`src/rtl/load_store_unit_pkg.sv`:
```
`default_nettype none
// ============================================================================
// Module      : load_store_unit_pkg
// Description : Shared definitions for the load/store unit. Holds the RV32I
//               funct3 width codes, the FSM state encoding and the legality
//               check applied to an incoming request.
// Revision    : 1.0 - initial release
// ============================================================================
package load_store_unit_pkg;

  // funct3 width/sign codes. Loads and stores share the low codes.
  localparam logic [2:0] F3_LB  = 3'b000;
  localparam logic [2:0] F3_LH  = 3'b001;
  localparam logic [2:0] F3_LW  = 3'b010;
  localparam logic [2:0] F3_LBU = 3'b100;
  localparam logic [2:0] F3_LHU = 3'b101;
  localparam logic [2:0] F3_SB  = 3'b000;
  localparam logic [2:0] F3_SH  = 3'b001;
  localparam logic [2:0] F3_SW  = 3'b010;

  typedef enum logic [1:0] {
    ST_IDLE   = 2'd0,
    ST_ACCESS = 2'd1,
    ST_DONE   = 2'd2
  } lsu_state_e;

  // Returns 1 for any request that must be rejected without a bus access:
  // reserved width codes, unsigned stores, or addresses not naturally aligned
  // to the access size.
  function automatic logic lsu_illegal(input logic       is_store,
                                       input logic [2:0] funct3,
                                       input logic [1:0] addr_lo);
    logic bad;
    bad = 1'b0;
    if (funct3 == 3'b011 || funct3 == 3'b110 || funct3 == 3'b111) begin
      bad = 1'b1;
    end else if (is_store && funct3[2]) begin
      bad = 1'b1;
    end else if ((funct3 == F3_LH || funct3 == F3_LHU) && addr_lo[0]) begin
      bad = 1'b1;
    end else if (funct3 == F3_LW && addr_lo != 2'b00) begin
      bad = 1'b1;
    end
    return bad;
  endfunction

endpackage
`default_nettype wire

```
`src/rtl/load_store_unit_load_align.sv`:
```
`default_nettype none
// ============================================================================
// Module      : lsu_load_align
// Description : Combinational load formatter. Picks the byte/halfword lane
//               addressed by addr[1:0] out of the memory word and sign- or
//               zero-extends it according to funct3.
// Ports       : rdata    in  32  word returned by data memory
//               addr     in   2  byte offset within the word
//               funct3   in   3  load width/sign code
//               ext_data out 32  extended load value
// Revision    : 1.0 - initial release
// ============================================================================
module lsu_load_align
  import load_store_unit_pkg::*;
(
  input  logic [31:0] rdata,
  input  logic [1:0]  addr,
  input  logic [2:0]  funct3,
  output logic [31:0] ext_data
);

  // Moving the addressed lane down to bit 0 lets every width read the low bits.
  logic [31:0] shifted;
  assign shifted = rdata >> {addr, 3'b000};

  always_comb begin
    ext_data = shifted;
    case (funct3)
      F3_LB:   ext_data = {{24{shifted[7]}}, shifted[7:0]};
      F3_LH:   ext_data = {{16{shifted[15]}}, shifted[15:0]};
      F3_LBU:  ext_data = {24'd0, shifted[7:0]};
      F3_LHU:  ext_data = {16'd0, shifted[15:0]};
      default: ext_data = shifted;
    endcase
  end

endmodule
`default_nettype wire

```
`src/rtl/load_store_unit.sv`:
```
`default_nettype none
// ============================================================================
// Module      : load_store_unit
// Description : RV32I data-memory access stage. Issues one outstanding
//               req/ack access per request, formats store lanes, extends
//               load data and reports misaligned/illegal ops and timeouts.
// Ports       : clk, rst_n                 clock, async active-low reset
//               start, is_store, funct3,   request from EX (sampled when idle)
//               addr, store_data
//               busy, done, load_data,     pipeline handshake and results
//               misaligned, bus_err
//               mem_req, mem_we, mem_addr, data-memory port
//               mem_be, mem_wdata,
//               mem_rdata, mem_ack
// Revision    : 1.0 - initial release
// ============================================================================
module load_store_unit
  import load_store_unit_pkg::*;
#(
  parameter int TIMEOUT = 255
) (
  input  logic        clk,
  input  logic        rst_n,
  input  logic        start,
  input  logic        is_store,
  input  logic [2:0]  funct3,
  input  logic [31:0] addr,
  input  logic [31:0] store_data,
  output logic        busy,
  output logic        done,
  output logic [31:0] load_data,
  output logic        misaligned,
  output logic        bus_err,
  output logic        mem_req,
  output logic        mem_we,
  output logic [31:0] mem_addr,
  output logic [3:0]  mem_be,
  output logic [31:0] mem_wdata,
  input  logic [31:0] mem_rdata,
  input  logic        mem_ack
);

  localparam int CNT_W = $clog2(TIMEOUT + 1);

  lsu_state_e       state;
  lsu_state_e       state_next;
  logic [CNT_W-1:0] cycle_cnt;
  logic [2:0]       funct3_q;
  logic [1:0]       addr_lo_q;
  logic             misaligned_q;
  logic             bus_err_q;
  logic             accept;
  logic             illegal;
  logic             ack_ok;
  logic             timed_out;
  logic [3:0]       be_fmt;
  logic [31:0]      wdata_fmt;
  logic [31:0]      aligned;

  // DONE is treated as idle for acceptance so accesses can run back to back.
  assign accept    = start && (state == ST_IDLE || state == ST_DONE);
  assign illegal   = lsu_illegal(is_store, funct3, addr[1:0]);
  assign ack_ok    = (state == ST_ACCESS) && mem_ack;
  // An ack in the same cycle the counter reaches the limit wins over timeout.
  assign timed_out = (state == ST_ACCESS) && !mem_ack && (cycle_cnt == CNT_W'(TIMEOUT));

  // --------------------------------------------------------------------------
  // FSM
  // --------------------------------------------------------------------------
  always_ff @(posedge clk or negedge rst_n) begin
    if (!rst_n) begin
      state <= ST_IDLE;
    end else begin
      state <= state_next;
    end
  end

  always_comb begin
    state_next = state;
    busy       = 1'b0;
    done       = 1'b0;
    mem_req    = 1'b0;
    case (state)
      ST_IDLE: begin
        busy = start;
        if (start) begin
          state_next = illegal ? ST_DONE : ST_ACCESS;
        end
      end
      ST_ACCESS: begin
        busy    = 1'b1;
        mem_req = 1'b1;
        if (ack_ok || timed_out) begin
          state_next = ST_DONE;
        end
      end
      ST_DONE: begin
        busy = start;
        done = 1'b1;
        if (start) begin
          state_next = illegal ? ST_DONE : ST_ACCESS;
        end else begin
          state_next = ST_IDLE;
        end
      end
      default: state_next = ST_IDLE;
    endcase
  end

  // Error qualifiers are only meaningful alongside done.
  assign misaligned = done && misaligned_q;
  assign bus_err    = done && bus_err_q;

  // --------------------------------------------------------------------------
  // Store formatting: byte enables and lane-replicated write data
  // --------------------------------------------------------------------------
  always_comb begin
    be_fmt    = 4'b1111;
    wdata_fmt = store_data;
    if (is_store) begin
      case (funct3)
        F3_SB: begin
          be_fmt    = 4'b0001 << addr[1:0];
          wdata_fmt = {4{store_data[7:0]}};
        end
        F3_SH: begin
          be_fmt    = addr[1] ? 4'b1100 : 4'b0011;
          wdata_fmt = {2{store_data[15:0]}};
        end
        F3_SW: begin
          be_fmt    = 4'b1111;
          wdata_fmt = store_data;
        end
        default: begin
          be_fmt    = 4'b1111;
          wdata_fmt = store_data;
        end
      endcase
    end
  end

  lsu_load_align u_load_align (
    .rdata    (mem_rdata),
    .addr     (addr_lo_q),
    .funct3   (funct3_q),
    .ext_data (aligned)
  );

  // --------------------------------------------------------------------------
  // Request registers, timeout counter and load result
  // --------------------------------------------------------------------------
  always_ff @(posedge clk or negedge rst_n) begin
    if (!rst_n) begin
      mem_we       <= 1'b0;
      mem_addr     <= 32'd0;
      mem_be       <= 4'd0;
      mem_wdata    <= 32'd0;
      funct3_q     <= 3'd0;
      addr_lo_q    <= 2'd0;
      misaligned_q <= 1'b0;
      bus_err_q    <= 1'b0;
      cycle_cnt    <= '0;
      load_data    <= 32'd0;
    end else begin
      if (accept) begin
        misaligned_q <= illegal;
        bus_err_q    <= 1'b0;
        // The counter holds the 1-based index of the current ACCESS cycle.
        cycle_cnt    <= CNT_W'(1);
        if (!illegal) begin
          mem_we    <= is_store;
          mem_addr  <= {addr[31:2], 2'b00};
          mem_be    <= be_fmt;
          mem_wdata <= wdata_fmt;
          funct3_q  <= funct3;
          addr_lo_q <= addr[1:0];
        end
      end else if (state == ST_ACCESS && !ack_ok && !timed_out) begin
        cycle_cnt <= cycle_cnt + 1'b1;
      end

      if (timed_out) begin
        bus_err_q <= 1'b1;
      end

      if (ack_ok && !mem_we) begin
        load_data <= aligned;
      end
    end
  end

endmodule
`default_nettype wire

```
`config.mk`:
```
export PLATFORM = asap7
export DESIGN_NAME = load_store_unit
export DESIGN_NICKNAME = d
export VERILOG_FILES = /design/src/rtl/load_store_unit_pkg.sv /design/src/rtl/load_store_unit_load_align.sv /design/src/rtl/load_store_unit.sv
export SDC_FILE = /design/constraint.sdc
export NUM_CORES = 1
export LEC_CHECK = 0
export BUFFER_PORTS_ARGS = -buffer_cell BUFx3_ASAP7_75t_R
export CORE_AREA = 1.2 1.2 14.7 14.9
export CORNER = TC
export CTS_CLUSTER_DIAMETER = 40
export DETAILED_ROUTE_END_ITERATION = 10
export DIE_AREA = 0 0 15.9 16.1
export HOLD_SLACK_MARGIN = 5.0
export MAX_ROUTING_LAYER = M5
export PLACE_DENSITY_LB_ADDON = 0.08
export SYNTH_ARGS = -nofsm -noshare
export SYNTH_HDL_FRONTEND = slang
export SYNTH_SLANG_ARGS = --single-unit
```
`constraint.sdc`:
```
# times in ps, capacitances in fF
create_clock -name clk -period 360 [get_ports clk]
set_clock_uncertainty 20 [all_clocks]
set_input_delay 36 -clock clk [delete_from_list [all_inputs] [get_ports clk]]
set_output_delay 36 -clock clk [all_outputs]
set_load 0.5 [all_outputs]
```
==> flow_summary.toml, run 1 <==
[clocking]
clkSlewWorstSetupHoldPaths_ps = 14
numCtsBuffers = 17
htreeDepth = 4
clockBufferDepth = 2
ctsHoldBuffers = 215
cts_setup_buffers = 0
tritoncts = "done"
cts.repair.resized = 0
clk_latency_ps = 83
clock_sinks = 116
clockRootBuffer = "BUFx4"

[timing]
hold_violations = 0
rsz0062_at_grt = "no"
max-slew-margin-rel_pct = 48.24
max_freq_mhz = 2954
tightest_slew_ps = 165.6
period_share_pct = 94.02
fin_crit_ps = 338.5
fin_ws_ps = 21.52
tns_ps = 0
setup_viol = 0
drv_slew = 0

[logic_synthesis]
syn_avg_cell_area_sq_um = 0.1385
netlist_instances = 639
ys.flop_type = "DFFASRHQNx1"
seq_area_frac_synth_pct = 49.70
yosysTopAreaCell = "DFFASRHQNx1"
yosys_warnings = 1
synth.most_common_cell = "DFFASRHQNx1"
synth_top_area_share_pct = 49.70
synth_common_cells = "DFFASRHQNx1 (116), INVx1 (114), AO21x1 (104)"
ys_async_sr_fraction_pct = 100.0
synth_top_cells_by_area = "DFFASRHQNx1 (50%), AO21x1 (10%), AND2x2 (9.5%), INVx1 (5.6%), OA211x2 (3.8%)"
ys_types = 33
synth_area_sq_um = 88.49
ys_seq_elements = 116

[pwr]
peakVddDrop_mv = 4.418
p_leak_nw = 108.4
p_per_area_nw_per_um2 = 11800

[drt]
drt_iter0_drc = 216
wire_per_inst_microns = 1.962
detail-route-antenna-nets = 0
num_vias = 8482
first_pass_iters = 4
vias_per_cell = 6.373
finalWirelength_microns = 2611
drc = 0

[die]
io_pins = 210
start_util_pct = 48.75
die_h_microns = 16.10
core_area_sq_um = 181.5
die-area_sq_um = 256.0
std_cell_rows = 50
chipWidth_microns = 15.90

[placement]
numPortBuffers = 207
placed_cells = 1041
place_ws_ps = 45.36
place_area_sq_um = 113.4
dpl.hpwl_microns = 1661
place_congestion = 0.6208

[min_path]
hold_path_class = "input pin to flip-flop"

[cells_and_area]
regArea_sq_um = 43.97
fin_cells = 1331
fillers = 825
final_area_sq_um = 137.5
fin_nets = 1322
drive_above_1_share_pct = 55.89
diodes = 0
area_growth_pct = 55.35
multi_input_area_sq_um = 36.39

[grt]
grt_pass1_vias = 7880
grt_max_degree = 52
grt_overflow = 0
grt.total_usage_pct = 15.30
grt_pass1_wl_microns = 3865

[critical_path]
endpoint_kind = "flip-flop"
rrSetupSlack_ps = 22
cp_slowest_stage_delay_ps = 87
path_cells = "INVx1, AO21x1, AO221x1, AND5x2, AO221x2, BUFx2"
worstPathArrival_ps = 382
crit_path_max_fanout = 17
crit_slowest_cell = "DFFASRHQNx1"
crit_required_ps = 404
cp-start-kind = "flip-flop"
setup.worst_path.class = "flip-flop to flip-flop"

[status]
status = "completed"

[run]
drv_cap = 0
[flip-flops by register name, indices dropped and copies added, names as in the netlist]
signal	flops
load_data	32
mem_be	4
mem_wdata	32
state	2
bus_err_q	1
addr_lo_q	2
misaligned_q	1
mem_we	1
mem_addr	30
funct3_q	3
cycle_cnt	8
[critical path, delay by kind of cell (launching register included)]
kind,cells,cell delay [ps]
AO/OA/AOI/OAI,3,91
flip-flops,1,87
AND/OR/NAND/NOR,1,64
buffers and inverters,2,54
[final timing paths]
kind                       cells after the start             to           from
min in group asynchronous                      6  mem_wdata[31]          rst_n
setup reg to reg                               6  load_data[29]   addr_lo_q[0]
setup / recovery                               6  load_data[29]   addr_lo_q[0]
hold reg to reg                                1  load_data[10]  load_data[10]
max in group asynchronous                      6   mem_addr[11]          rst_n
hold / removal                                 5    funct3_q[1]      funct3[1]
[final cells by class]
class | instances | share of cell area, %
Clock buffer | 23 | 3.224
Clock inverter | 9 | 0.5728
Inverter | 115 | 3.670
Multi-Input combinational cell | 368 | 26.47
Sequential cell | 116 | 31.99
Tap cell | 100 | 2.121
Tie cell | 118 | 3.755
Timing Repair Buffer | 482 | 28.19
[kinds of logic after synthesis]
logic type	count (synthesis)	share of synthesized area [%]
xor gates and xnor gates	1	0.1812
DFF	116	49.70
buffers and inverters	153	9.095
AOI/OAI and AO/OA	193	23.22
and+or+nand+nor	174	17.71
other	2	0.09886
[metal layers]
metal | up-vias | GRT usage [%] | wire length, microns
M7 | - | - | 0
M6 | 0 | - | 0
M5 | 0 | 4.047 | 127
M4 | 132 | 4.039 | 324
M3 | 738 | 23.61 | 1303
M2 | 4478 | 25.88 | 855
M1 | 3134 | - | -
[placed cells by master, fill, tap and decap left out, types with 2 or more instances in the layout]
master / instances
BUFx2: 259
BUFx3: 218
DFFASRHQNx1: 116
TIEHIx1: 116
INVx1: 114
AO21x1: 103
AND2x2: 96
OA211x2: 29
BUFx10: 20
OR2x2: 17
NAND2x1: 15
AND3x1: 13
AO221x2: 13
NOR2x1: 12
OR3x1: 12
OA21x2: 12
AOI21x1: 9
AO22x1: 8
AOI22x1: 7
AO221x1: 6
INVx4: 6
BUFx6f: 6
OR5x1: 3
AND2x4: 2
OAI21x1: 2
OR4x1: 2
TIELOx1: 2
INVx3: 2
[per-stage QoR]
| step | total power [mW] | utilization [%] | hold WS, ps |
|---|---|---|---|
| after floorplan | 0.8584 | - | -5.163 |
| after global placement | 1.091 | 62.49 | 33.10 |
| after detailed placement | 1.097 | 62.49 | 34.24 |
| after CTS | 1.605 | 74.00 | -2.562 |
| after global routing | 1.674 | 75.73 | 5.676 |
| final | 1.621 | 75.73 | 9.950 |
[report_power, final]
part	switching, mW	internal (mW)
combinational	0.266	0.392
sequential	0.0481	0.481
clock	0.171	0.263
(Power assumes the default switching activity.)
==> run 2, diff against run 1 <==
--- a/config.mk
+++ b/config.mk
@@ -14,6 +14,7 @@
 export HOLD_SLACK_MARGIN = 5.0
 export MAX_ROUTING_LAYER = M5
 export PLACE_DENSITY_LB_ADDON = 0.08
+export REMOVE_ABC_BUFFERS = 1
 export SYNTH_ARGS = -nofsm -noshare
 export SYNTH_HDL_FRONTEND = slang
 export SYNTH_SLANG_ARGS = --single-unit
==> flow_summary.toml, run 2 (synthesized netlist as in run 1, its figures left out) <==
[critical_path]
r2r_start = "state[0]"
crit_required_ps = 403
setup.worst_path.class = "flip-flop to flip-flop"
path_cells = "NAND2x1, AO21x2, BUFx3, AND2x2, AO21x1, BUFx2"
crit_path_start = "state[0]"
crit_slowest_cell = "DFFASRHQNx1"
r2r_cells = 6
crit_path_max_fanout = 30
cp-start-kind = "flip-flop"
endpoint_kind = "flip-flop"
cp_slowest_stage_delay_ps = 86
worstPathArrival_ps = 378

[clocking]
numCtsBuffers = 17
clockBufferDepth = 2
htreeDepth = 4
clk_latency_ps = 83
clkSlewWorstSetupHoldPaths_ps = 14
cts_setup_buffers = 0
tritoncts = "done"
clock_sinks = 116
clockRootBuffer = "BUFx4"

[drt]
drc = 0
detail-route-antenna-nets = 0
num_vias = 8658
drt_iter0_drc = 225
wire_per_inst_microns = 2.075
finalWirelength_microns = 2768
first_pass_iters = 7
vias_per_cell = 6.490

[min_path]
whs_path_depth = 5
min_from = "store_data[7]"
hold_path_class = "input pin to flip-flop"

[pwr]
pwr-share-comb_pct = 40.2
p_int_mw = 1.160
seqPwrFrac_pct = 32.2
switchingPower_mw = 0.4809
p_leak_nw = 108.6
p_per_area_nw_per_um2 = 11910
peakVddDrop_mv = 4.134
switching_share_pct = 29.30
clkPwrFrac_pct = 27.6

[timing]
hold_slack_ps = 9.508
period_share_pct = 93.05
tightest_slew_ps = 174.6
rsz0062_at_grt = "no"
drv_slew = 0
setup_viol = 0
max_freq_mhz = 2985
fin_ws_ps = 25.02
hold_violations = 0
max-slew-margin-rel_pct = 45.43
fin_crit_ps = 335.0

[cells_and_area]
top_regs = "load_data (32), mem_wdata (32), mem_addr (30)"
final_common_cell = "BUFx2"
fin_nets = 1325
fin_cells = 1334
final_util_pct = 75.93
drive_above_1_share_pct = 56.00
area_growth_pct = 55.76
final_area_sq_um = 137.8
diodes = 0
final_cell_mix = "BUFx2 (263), BUFx3 (219), DFFASRHQNx1 (116), TIEHIx1 (116), INVx1 (114)"

[placement]
dpl.hpwl_microns = 1653
place_ws_ps = 39.15
numPortBuffers = 207
place_congestion = 0.6187
placed_cells = 1041
place_area_sq_um = 113.4

[die]
core_area_sq_um = 181.5
io_pins = 210
die_h_microns = 16.10
start_util_pct = 48.75
die-area_sq_um = 256.0
std_cell_rows = 50
chipWidth_microns = 15.90

[grt]
grt.total_usage_pct = 15.64
grt_overflow = 0
grt_pass1_wl_microns = 3970
grt_max_degree = 44
grt_pass1_vias = 8006

[run]
drv_cap = 0

[status]
status = "completed"
## run 2: routing by layer
metal | wire, microns | share of wire (%) | GRT usage (%)
M7 | 0 | 0 | -
M6 | 0 | 0 | -
M5 | 180 | 6.5 | 4.885
M4 | 361 | 13 | 4.335
M3 | 1383 | 50 | 24.30
M2 | 842 | 30 | 25.38
## run 2: power groups by stage
stage	Sequential, mW	Combinational, mW	Clock (mW)
after floorplan	0.534	0.310	0
after global placement	0.533	0.558	0
after detailed placement	0.534	0.563	0
after CTS	0.528	0.641	0.451
after global routing	0.535	0.690	0.469
final	0.529	0.659	0.453
## run 2: cell type report
type                       instances  area [sq um]
clock buffer                      27         5.030
clock inverter                     5        0.3937
fill                             792         43.70
inverter                         115         5.045
multi-input combinational        368         36.39
sequential                       116         43.97
tap                              100         2.916
tie                              118         5.161
timing repair buffer             485         38.91
## run 2: metrics by stage
step	setup TNS [ps]	power, mW
CTS	0	1.620
detailed placement	0	1.097
global placement	0	1.091
floorplan	-4622	0.8438
finish	0	1.641
global route	0	1.694
## run 2: worst paths after layout
path | end | slack [ps]
max in group asynchronous | mem_wdata[27] | 221
min in group asynchronous | cycle_cnt[3] | 21
worst max-delay path | mem_wdata[7] | 25
worst min register to register | load_data[9] | 38
worst min-delay path | mem_wdata[7] | 10
worst max register to register | mem_wdata[7] | 25
## run 2: worst max-delay path, delay by kind of cell, from the launching register on
| kind | cells | cell delay [ps] |
|---|---|---|
| flip-flops | 1 | 86 |
| AO/OA/AOI/OAI | 2 | 48 |
| buffers and inverters | 2 | 67 |
| AND/OR/NAND/NOR | 2 | 88 |
## run 2: what timing repair did
item                                   CTS  global route
gates resized for setup                  0             0
hold buffers                           215            46
endpoints found under the hold margin  151            56
==> run 3, diff against run 2 <==
--- a/config.mk
+++ b/config.mk
@@ -5,12 +5,12 @@
 export SDC_FILE = /design/constraint.sdc
 export NUM_CORES = 1
 export LEC_CHECK = 0
-export BUFFER_PORTS_ARGS = -buffer_cell BUFx3_ASAP7_75t_R
-export CORE_AREA = 1.2 1.2 14.7 14.9
+export BUFFER_PORTS_ARGS = -buffer_cell BUFx2_ASAP7_75t_R
+export CORE_AREA = 1.2 1.2 14.9 15.1
 export CORNER = TC
 export CTS_CLUSTER_DIAMETER = 40
 export DETAILED_ROUTE_END_ITERATION = 10
-export DIE_AREA = 0 0 15.9 16.1
+export DIE_AREA = 0 0 16.1 16.3
 export HOLD_SLACK_MARGIN = 5.0
 export MAX_ROUTING_LAYER = M5
 export PLACE_DENSITY_LB_ADDON = 0.08
==> constraint.sdc (replaced) <==
# times in ps, capacitances in fF
create_clock -name clk -period 282 [get_ports clk]
set_clock_uncertainty 20 [all_clocks]
set_input_delay 28.2 -clock clk [delete_from_list [all_inputs] [get_ports clk]]
set_output_delay 28.2 -clock clk [all_outputs]
set_load 0.5 [all_outputs]
==> flow_summary.toml, run 3 (synthesized netlist as in run 1, its figures left out) <==
[cells_and_area]
top_regs = "load_data (32), mem_wdata (32), mem_addr (30)"
fin_cells = 1425
fin_nets = 1416
drive_above_1_share_pct = 59.40
diodes = 0
final_cell_mix = "BUFx2 (513), DFFASRHQNx1 (116), TIEHIx1 (116)"
final_common_cell = "BUFx2"
final_util_pct = 78.29
area_growth_pct = 62.53

[min_path]
min_to = "mem_be[0]"
min_from = "addr[1]"
whs_path_depth = 6
hold_path_class = "input pin to flip-flop"

[critical_path]
rr_endpoint = "cycle_cnt[3]"
crit_buf_inv = 2
crit_path_frequent_cell = "BUFx3"
crit_slowest_cell = "DFFASRHQNx1"
r2r_cells = 6
path_delay_family = "simple AND/OR/NAND/NOR gates"
endpoint_kind = "flip-flop"
crit_required_ps = 328
cp-start-kind = "flip-flop"
cp_slowest_stage_delay_ps = 62
rrSetupSlack_ps = -18
r2r_start = "state[0]"
path_cells = "BUFx3, BUFx3, OR3x1, OR5x1, XOR2x2, AND2x2"
setup.worst_path.class = "flip-flop to flip-flop"
crit_path_max_fanout = 4
worstPathArrival_ps = 346

[pwr]
p_leak_nw = 112.9
switchingPower_mw = 0.6380
pwr-share-comb_pct = 39.5
p_per_area_nw_per_um2 = 14030
switching_share_pct = 31.62
clkPwrFrac_pct = 27.2
seqPwrFrac_pct = 33.4
peakVddDrop_mv = 5.456
p_int_mw = 1.380

[die]
start_util_pct = 48.17
die-area_sq_um = 262.4
chipWidth_microns = 16.10
io_pins = 210
std_cell_rows = 50
die_h_microns = 16.30
core_area_sq_um = 183.7

[clocking]
numCtsBuffers = 17
tritoncts = "done"
clk_latency_ps = 84
clock_sinks = 116
clockBufferDepth = 2
clkSlewWorstSetupHoldPaths_ps = 15
clockRootBuffer = "BUFx4"
htreeDepth = 4

[timing]
fin_ws_ps = -18.17
max_freq_mhz = 3331
hold_slack_ps = 8.935
period_share_pct = 106.4
setup_viol = 33
hold_violations = 0
fin_crit_ps = 300.2
rsz0062_at_grt = "yes"
tightest_slew_ps = 141.0
max-slew-margin-rel_pct = 55.95
drv_slew = 0
tns_ps = -226.1

[drt]
finalWirelength_microns = 2850
drc = 0
drt_iter0_drc = 191
first_pass_iters = 4
vias_per_cell = 6.290
detail-route-antenna-nets = 0
num_vias = 8963
wire_per_inst_microns = 2.000

[placement]
place_congestion = 0.6359
placed_cells = 1071
place_ws_ps = -9.677
dpl.hpwl_microns = 1759
numPortBuffers = 207

[status]
status = "finished with violations"
violations = "negative setup slack"

[grt]
grt_pass1_vias = 8270
grt_max_degree = 46
grt.total_usage_pct = 15.68
grt_pass1_wl_microns = 4079
grt_overflow = 0

[run]
drv_cap = 0
-- run 3: changes by cell type in the layout (fill, tap and decap cells not counted), sizes merged --
cell	previous run	this run
AO21	104	105
INV	120	126
CKINVDC	0	1
AND5	1	3
BUF	512	593
-- run 3: cell type report --
cell class / count / area, sq um
clock buffers: 20 / 3.980
tie cells: 118 / 5.161
fillers: 774 / 39.89
well taps: 100 / 2.916
inverters: 115 / 5.045
repair buffers: 573 / 43.90
multi-input cells: 371 / 37.50
clock inverters: 12 / 1.341
flip-flops and latches: 116 / 43.97
-- run 3: worst register-to-register path, stage by stage, from the launching register on --
cell and delay, ps:
DFFASRHQNx1 62, BUFx3 27, BUFx3 19, OR3x1 32, OR5x1 62, XOR2x2 40, AND2x2 19
-- run 3: timing repair --
| item | CTS | global route |
|---|---|---|
| pin swaps | 4 | 6 |
| hold buffers | 222 | 86 |
| gates resized for setup | 9 | 21 |
| endpoints found under the hold margin | 230 | 59 |
| setup buffers | 3 | 5 |
| endpoints found under the setup margin | 24 | 83 |
| gates cloned | 1 | 6 |
-- run 3: worst max-delay path by stage --
| stage | depth (start not counted) | slack (ps) | endpoint | startpoint |
|---|---|---|---|---|
| after floorplan | 4 | -139 | addr_lo_q[0] | state[0] |
| after global placement | 6 | -4 | load_data[25] | addr_lo_q[0] |
| after detailed placement | 6 | -10 | load_data[31] | addr_lo_q[0] |
| after CTS | 5 | -27 | busy | state[0] |
| after global routing | 6 | -27 | cycle_cnt[5] | state[0] |
| final | 6 | -18 | cycle_cnt[3] | state[0] |
-- run 3: power groups by stage --
stage          combinational (mW)  sequential (mW)  clock (mW)
3_5_place_dp                0.683            0.680           0
3_3_place_gp                0.677            0.678           0
2_1_floorplan               0.395            0.682           0
5_1_grt                     0.835            0.680       0.569
4_1_cts                     0.752            0.672       0.551
6_report                    0.796            0.673       0.548
-- run 3: through the flow --
stage / instance area [sq um] / power (mW)
final: 143.8 / 2.018
after global placement: 113.5 / 1.354
after floorplan: 90.56 / 1.077
after CTS: 135.8 / 1.974
after detailed placement: 113.5 / 1.363
after global routing: 143.8 / 2.084
-- run 3: routing by layer --
layer	wire [microns]	vias to the layer above	track usage (%)
M7	0	-	-
M3	1458	747	25.01
M5	148	0	4.746
M6	0	0	-
M1	-	3332	-
M4	339	142	4.076
M2	905	4742	25.07
